--- src/rtl/reg_file_pkg.sv ---
// rtl/reg_file_pkg.sv - shared widths and read-source encoding for reg_file
// Optional flush support in reg_file is enabled with REGFILE_FLUSH_EN.
package reg_file_pkg;

  localparam int DataBus = 32;
  localparam int NameBus = 5;
  localparam int TagBus  = 5;
  localparam int RegNum  = 2 ** NameBus;

  typedef enum logic [1:0] {
    SrcZero,
    SrcStore,
    SrcBypass,
    SrcPending
  } readSrcT;

endpackage

--- src/rtl/reg_file_rdport.sv ---
// rtl/reg_file_rdport.sv - one source-operand lookup with same-cycle commit bypass
// Instantiated per read port by reg_file.
module reg_file_rdport
  import reg_file_pkg::*;
#(
  parameter int DATA_W = DataBus,
  parameter int NAME_W = NameBus,
  parameter int TAG_W  = TagBus,
  parameter logic [TAG_W-1:0] TAG_FREE = '1
) (
  input  logic [NAME_W-1:0] readName,
  input  logic [TAG_W-1:0]  tagEntry,
  input  logic [DATA_W-1:0] dataEntry,
  input  logic              enCom,
  input  logic [TAG_W-1:0]  ComTag,
  input  logic [DATA_W-1:0] ComData,
  input  logic [NAME_W-1:0] ComName,
  output logic [DATA_W-1:0] readData,
  output logic [TAG_W-1:0]  readTag
);

  readSrcT src;

  // Bypass only when the committing entry is exactly the producer the table waits on.
  always_comb begin
    src = SrcPending;
    if (readName == '0)
      src = SrcZero;
    else if (tagEntry == TAG_FREE)
      src = SrcStore;
    else if (enCom && (ComName == readName) && (ComTag == tagEntry))
      src = SrcBypass;
  end

  always_comb begin
    readData = '0;
    readTag  = TAG_FREE;
    case (src)
      SrcZero:    begin readData = '0;        readTag = TAG_FREE; end
      SrcStore:   begin readData = dataEntry; readTag = TAG_FREE; end
      SrcBypass:  begin readData = ComData;   readTag = TAG_FREE; end
      SrcPending: begin readData = '0;        readTag = tagEntry; end
      default:    begin readData = '0;        readTag = TAG_FREE; end
    endcase
  end

endmodule

--- src/rtl/reg_file.sv ---
// rtl/reg_file.sv - architectural register file and rename-tag table fed by ROB commits
// Define REGFILE_FLUSH_EN to add a flush input that frees every tag entry.
module reg_file
  import reg_file_pkg::*;
#(
  parameter int DATA_W = DataBus,
  parameter int NAME_W = NameBus,
  parameter int TAG_W  = TagBus,
  parameter logic [TAG_W-1:0] TAG_FREE = '1
) (
  input  logic              clk,
  input  logic              rst,
`ifdef REGFILE_FLUSH_EN
  input  logic              flush,
`endif
  input  logic              enCom,
  input  logic [TAG_W-1:0]  ComTag,
  input  logic [DATA_W-1:0] ComData,
  input  logic [NAME_W-1:0] ComName,
  input  logic [NAME_W-1:0] ReadNameO,
  input  logic [NAME_W-1:0] ReadNameT,
  output logic [DATA_W-1:0] ReadDataO,
  output logic [TAG_W-1:0]  ReadTagO,
  output logic [DATA_W-1:0] ReadDataT,
  output logic [TAG_W-1:0]  ReadTagT,
  input  logic              renameEn,
  input  logic [NAME_W-1:0] renameName,
  input  logic [TAG_W-1:0]  renameTag
);

  localparam int NumRegs = 2 ** NAME_W;

  logic [DATA_W-1:0] dataArr [NumRegs];
  logic [TAG_W-1:0]  tagArr  [NumRegs];

  // Later non-blocking writes win: commit clear < rename < flush.
  always_ff @(posedge clk) begin
    if (!rst) begin
      for (int i = 0; i < NumRegs; i++) begin
        dataArr[i] <= '0;
        tagArr[i]  <= TAG_FREE;
      end
    end else begin
      if (enCom && (ComName != '0)) begin
        dataArr[ComName] <= ComData;
        if (tagArr[ComName] == ComTag)
          tagArr[ComName] <= TAG_FREE;
      end
      if (renameEn && (renameName != '0))
        tagArr[renameName] <= renameTag;
`ifdef REGFILE_FLUSH_EN
      if (flush) begin
        for (int i = 0; i < NumRegs; i++)
          tagArr[i] <= TAG_FREE;
      end
`endif
    end
  end

  reg_file_rdport #(
    .DATA_W(DATA_W), .NAME_W(NAME_W), .TAG_W(TAG_W), .TAG_FREE(TAG_FREE)
  ) u_rdO (
    .readName (ReadNameO),
    .tagEntry (tagArr[ReadNameO]),
    .dataEntry(dataArr[ReadNameO]),
    .enCom    (enCom),
    .ComTag   (ComTag),
    .ComData  (ComData),
    .ComName  (ComName),
    .readData (ReadDataO),
    .readTag  (ReadTagO)
  );

  reg_file_rdport #(
    .DATA_W(DATA_W), .NAME_W(NAME_W), .TAG_W(TAG_W), .TAG_FREE(TAG_FREE)
  ) u_rdT (
    .readName (ReadNameT),
    .tagEntry (tagArr[ReadNameT]),
    .dataEntry(dataArr[ReadNameT]),
    .enCom    (enCom),
    .ComTag   (ComTag),
    .ComData  (ComData),
    .ComName  (ComName),
    .readData (ReadDataT),
    .readTag  (ReadTagT)
  );

endmodule

--- config.mk ---
export PLATFORM = ihp-sg13g2
export DESIGN_NAME = reg_file
export DESIGN_NICKNAME = d
export VERILOG_FILES = /design/src/rtl/reg_file_pkg.sv /design/src/rtl/reg_file_rdport.sv /design/src/rtl/reg_file.sv
export SDC_FILE = /design/constraint.sdc
export NUM_CORES = 2
export LEC_CHECK = 0
export BUFFER_PORTS_ARGS = -buffer_cell sg13g2_buf_2
export CAP_MARGIN = 20
export CORE_MARGIN = 25
export CORE_UTILIZATION = 50
export DETAILED_ROUTE_END_ITERATION = 10
export GPL_TIMING_DRIVEN = 0
export PLACE_DENSITY = 0.82
export SETUP_SLACK_MARGIN = 0.3
export SYNTH_ARGS = -nofsm -noshare
export SYNTH_HDL_FRONTEND = slang
export SYNTH_SLANG_ARGS = --single-unit
--- constraint.sdc ---
create_clock -name clk -period 2.3 [get_ports clk]
set_input_delay 0.46 -clock clk [delete_from_list [all_inputs] [get_ports clk]]
set_output_delay 0.46 -clock clk [all_outputs]
set_load 0.01 [all_outputs]
; ---- After elaboration in Yosys (flattened, before gate mapping)
; Memory sizes are Yosys's and may differ from the RTL's.
; Cells that the tools add are included.
[classes]
n_eq_ne = 13
mux = 30
n_reduce_logical = 19
[ops]
columns = operator, count
row1 = $pmux W32 S3, 2
row2 = $mux W32, 1
row3 = $reduce_or A32 Y1, 1
row4 = $eq A5 B5 Y1, 5
row5 = $mux W5, 5
row6 = $pmux W5 S2, 2
row7 = $mux W1, 16
row8 = $eq A5 B5 Y1 const B, 2
row9 = $logic_not A5 Y1, 2
row10 = $reduce_bool A5 Y1, 2
row11 = $reduce_or A5 Y1, 2
row12 = $eq A2 B2 Y1 const B, 4
row13 = $mux W2, 4
row14 = $logic_and A1 B1 Y1, 6
row15 = $reduce_or A3 Y1, 2
row16 = $eq A2 B1 Y1 const B, 2
row17 = $logic_not A2 Y1, 2
row18 = $reduce_or A2 Y1, 2
[word_totals]
regBits = 0
mem_bits_rw = 1184
inputBits = 66
elab_cells = 64
mem_count = 2
[memory_table]
columns = memory, depth, width, rd, rd_clocked_by_memory_dff, wr, line_no
row1 = dataArr, 32, 32, 2, 0, 32, reg_file.sv:33  ; logic [DATA_W-1:0] dataArr [NumRegs];
row2 = tagArr, 32, 5, 3, 0, 32, reg_file.sv:34  ; logic [TAG_W-1:0] tagArr [NumRegs];

; ---- Depth between registers and ports, before layout
[depth]
word_depth = 9
ltp_mapped = 14
ltp_nobuf = 8

; ---- Hierarchy
; Synthesis repeated with hierarchy kept, for this count alone.
[hier_totals]
cells_unflattened = 6918
area_unflattened_um2 = 126701.8
[modules_own_cells]
columns = module, instances, cells_per_inst, area_per_inst_um2, seq_area_each_um2
row1 = reg_file, 1, 6486, 122481.5, 56190.2
row2 = reg_file_rdport, 2, 216, 2110.1, 0.0

; ---- Worst setup path before layout
; OpenSTA, ideal clock, no wires.
[synth_path]
kind = input port to output port
start = input port ReadNameT[2]
end = output port ReadDataT[10]
arrival_ns = 1.911
t_required_ns = 1.840
path_slack_ns = -0.071
stages = 12
path_buffers = 5
path_cell_list = buf_8 > buf_4 > mux4_1 > and2_1 > or4_1 > buf_1 > a21o_1 > a21o_1 > nor4_2 > buf_8 > buf_8 > a21o_1
[synth_between]
elab_chain_len = 9
elab_cells_between_ends = 17
classes_between = 6 x eq/ne / 4 x mux / 5 x reduce/logical / 2 x memory
[synth_rtl]
columns = item, line_no
row1 = from (decl), reg_file.sv:21  ; input logic [NAME_W-1:0] ReadNameT,
row2 = $mem_v2 Z32 W5 / $eq A5 B5 Y1 (equally long branches), --
row3 = $eq A5 B5 Y1 / $logic_and A1 B1 Y1 (equally long branches), reg_file_rdport.sv:31  ; else if (enCom && (ComName == readName) && (ComTag == tagEntry))
row4 = $logic_and A1 B1 Y1, reg_file_rdport.sv:31
row5 = $mux W1, reg_file_rdport.sv:31
row6 = $mux W2, reg_file_rdport.sv:29  ; else if (tagEntry == TAG_FREE)
row7 = $mux W2, reg_file_rdport.sv:27  ; if (readName == '0)
row8 = $eq A2 B2 Y1 / $logic_not A2 Y1 (equally long branches), reg_file_rdport.sv:38  ; case (src)
row9 = $reduce_or A2 Y1 (no line), --
row10 = $pmux W32 S3 (*), reg_file_rdport.sv:38
row11 = to (decl), reg_file.sv:24  ; output logic [DATA_W-1:0] ReadDataT,
; Every way passes the cells marked *; elsewhere a longest branch is shown, timed or not.

; ---- Worst setup path after layout
[layout_path]
start = input port ReadNameT[0]
end = output port ReadTagT[1]
[layout_between]
elab_chain_len = 9
elab_cells_between_ends = 16
classes_between = 6 x eq/ne / 4 x mux / 5 x reduce/logical / 1 x memory
[layout_rtl]
columns = item, line_no
row1 = $mem_v2 Z32 W5 / $eq A5 B5 Y1 (equally long branches), --
row2 = $eq A5 B5 Y1 / $logic_and A1 B1 Y1 (equally long branches), reg_file_rdport.sv:31
row3 = $logic_and A1 B1 Y1, reg_file_rdport.sv:31
row4 = $mux W1, reg_file_rdport.sv:31
row5 = $mux W2, reg_file_rdport.sv:29
row6 = $mux W2, reg_file_rdport.sv:27
row7 = $eq A2 B1 Y1 (tied with other cells), reg_file_rdport.sv:38
row8 = $reduce_or A3 Y1 (no line), --
row9 = $pmux W5 S2 (*), reg_file_rdport.sv:38
row10 = to (decl), reg_file.sv:25  ; output logic [TAG_W-1:0] ReadTagT,
; Marked as above.

==> flow_metrics.env <==
export IMPL_postRouteAntennaNets=0
export IMPL_rsz0062_at_grt="yes"
export IMPL_drive_above_1_share_pct=12.7
export IMPL_dp_hpwl_mm=407
export IMPL_vias_per_cell=8.24
export IMPL_cpMostUsedCell="buf_1"
export IMPL_antenna_found_initial=2
export IMPL_die_area_mm2=0.305
export IMPL_placed_area_mm2=0.141
export IMPL_p_leak_nw=7140
export IMPL_place_congestion=0.641
export IMPL_grt_pass1_vias=68735
export IMPL_ys_warn_count=1
export IMPL_min_period_ns=3.64
export IMPL_clk_latency_ns=0.45
export IMPL_drt_wl_total_mm=528
export IMPL_cp_startpoint="ReadNameT[0]"
export IMPL_ys_seq_elements=1147
export IMPL_syn_to_final_growth_pct=24.6
export IMPL_io_pins=140
export IMPL_htree_levels=5
export IMPL_final_hold_viol_count=0
export IMPL_postCtsHoldBufs=0
export IMPL_wl_metal4_mm=115
export IMPL_root_buffer="buf_16"
export IMPL_drt_iter0_drc=13341
export IMPL_totalPowerFinal_w=0.0523
export IMPL_wire_per_inst_um=56.3
export IMPL_die_height_um=552
export IMPL_clkTransAtPathRegs_ns=0.02
export IMPL_required_ns=1.84
export IMPL_rrSetupSlack_ns=-0.14
export IMPL_grt_overflow=0
export IMPL_rr_startpoint="tagArr[29][2]"
export IMPL_worstPathMaxFanout=7
export IMPL_cts_sinks=1147
export IMPL_drv_fanout=1
export IMPL_synth_area_per_cell_um2=17.9
export IMPL_drv_cap=0
export IMPL_netlist_area_leader_share_pct=44.6
export IMPL_ys_types=40
export IMPL_core_mm2=0.250
export IMPL_cp_start_kind="input port"
export IMPL_rr_endpoint="tagArr[26][1]"
export IMPL_io_buffers=87
export IMPL_cts_tree="done"
export IMPL_cp_arrival_ns=3.18
export IMPL_numCtsBuffers=193
export IMPL_start_util_pct=50.4
export IMPL_synth_most_common_cell="nand2_1"
export IMPL_finalSetupViolCount=308
export IMPL_syn_area_mm2=0.126
export IMPL_cts_buffer_depth=4
export IMPL_cp_depth=29
export IMPL_cp_slowest_stage_delay_ns=0.16
export IMPL_hold_class="input port to register"
export IMPL_fin_ws_ns=-1.34
export IMPL_crit_family="buffers and inverters"
export IMPL_fp_row_count=132
export IMPL_via_count=77260
export IMPL_fin_crit_sh_pct=158
export IMPL_endpoint_kind="primary output"
export IMPL_synth_flop_cell="dfrbpq_1"
export IMPL_slew_headroom_pct=76.5
export IMPL_synthTopCellsByArea="dfrbpq_1, mux4_1, nand2_1"
export IMPL_synth_seq_area_share_pct=44.6
export IMPL_ff2ff_path_depth=13
export IMPL_synthTopCellsByCount="nand2_1, dfrbpq_1, o21ai_1"
export IMPL_nWellTaps=0
export IMPL_tightest_slew_ns=0.590
export IMPL_syn_instance_count=7058
export IMPL_critPathBufInv=24
export IMPL_critical_path_endpoint="ReadTagT[1]"
export IMPL_drc=0
export IMPL_slew_violations=0
export IMPL_fmax_mhz=275
export IMPL_path_class="input port to primary output"
export IMPL_status="finished with violations"
export IMPL_skew_ns=0.0212
export IMPL_power_density_mw_per_mm2=333
export IMPL_metal3WireLength_mm=206
export IMPL_finish_instance_area_mm2=0.157
export IMPL_grt_max_degree=17
export IMPL_dieWidth_um=552
export IMPL_yosysTopAreaCell="dfrbpq_1"
export IMPL_cp_slowest_cell="and4_1"
export IMPL_vdd_drop_max_mv=13.2
export IMPL_nNetsFinal=9420
export IMPL_grt_pass1_wl_mm=689
export IMPL_wl_metal2_mm=173
export IMPL_dr_pass1_iters=9
export IMPL_violations="max-fanout violations, negative setup slack"
export IMPL_grt_usage_pct=21.2
[cell families after synthesis]
kind of cell | share of synthesized area (%)
simple gates | 16.0
compound gates | 11.9
flops | 44.6
buf+inv | 7.55
mux | 19.7
xor+xnor | 0.253
other cells | 0.00576
[power breakdown]
part	total, W	switching [W]	internal (W)
Combinational	0.00521	0.00300	0.00221
Clock	0.0202	0.00692	0.0133
Sequential	0.0269	0.0000924	0.0268
Total	0.0523	0.0100	0.0423
[what timing repair did]
item	in CTS	in global routing
setup buffers	101	40
hold endpoints to repair	0	0
resized for setup	735	164
pin swaps	99	47
setup endpoints to repair	1188	1057
[through the flow]
stage | util [%] | TNS (ns) | instances | setup WS [ns] | hold WS [ns]
6_report | 62.8 | -93.45 | 9373 | -1.34 | 0.271
5_1_grt | 62.8 | -77.67 | 9369 | -1.21 | 0.141
4_1_cts | 62.2 | -60.42 | 9329 | -1.05 | 0.117
3_5_place_dp | 56.2 | -967.28 | 9018 | -3.70 | 0.292
3_3_place_gp | 54.1 | -93.33 | 8291 | -1.29 | 0.286
2_1_floorplan | - | -0.401 | 8204 | -0.0236 | 0.276
[cell type report]
cell class                 count  area, um2
tie                         1147       8320
clock buffer                 210       9530
multi-input combinational   4898      60600
sequential                  1147      56200
fill                       11075      93200
buffer                       871       9980
inverter                     141        826
antenna                        4       21.8
timing repair buffer         955      11600
[worst register-to-register path: cells and delay by family, from the launching register on]
family | cells | stage delay [ns]
DFF | 1 | 0.25
muxes | 1 | 0.20
buffers and inverters | 5 | 0.58
AOI/OAI and AO/OA | 1 | 0.09
and+or+nand+nor | 5 | 1.03
xor gates and xnor gates | 1 | 0.17
[routing by layer]
| metal | track usage (%) | vias to the layer above | share of wire, % |
|---|---|---|---|
| Metal1 | - | 29998 | - |
| Metal2 | 41.5 | 34859 | 33 |
| Metal3 | 31.4 | 10327 | 39 |
| Metal4 | 9.69 | 2076 | 22 |
| Metal5 | 3.53 | - | 6.4 |
[sequential cells by signal (all words and copies together) (netlist names)]
| register | flops |
|---|---|
| tagArr | 155 |
| dataArr | 992 |
[layout by cell type, fill, tap and decap left out, types with 132 or more instances in the layout]
cell type	n
buf_8	162
nand2_1	1789
o21ai_1	1057
buf_16	308
dfrbpq_1	1115
mux4_1	528
buf_1	990
buf_2	420
nand3_1	247
nor3_1	172
mux2_1	257
a22oi_1	198
buf_4	156
a221oi_1	132
tiehi	1147
[worst min-delay path by stage]
stage                     from               to  slack, ns  depth (start not counted)
6_report           ComData[15]  dataArr[11][15]       0.27                          4
5_1_grt            ComData[15]  dataArr[14][15]       0.14                          4
4_1_cts            ComData[15]  dataArr[11][15]       0.12                          4
3_5_place_dp    dataArr[8][27]   dataArr[8][27]       0.29                          2
3_3_place_gp    dataArr[7][28]   dataArr[7][28]       0.29                          2
2_1_floorplan  dataArr[16][12]  dataArr[16][12]       0.28                          2
No activity file was read; power rests on OpenSTA's default activity.
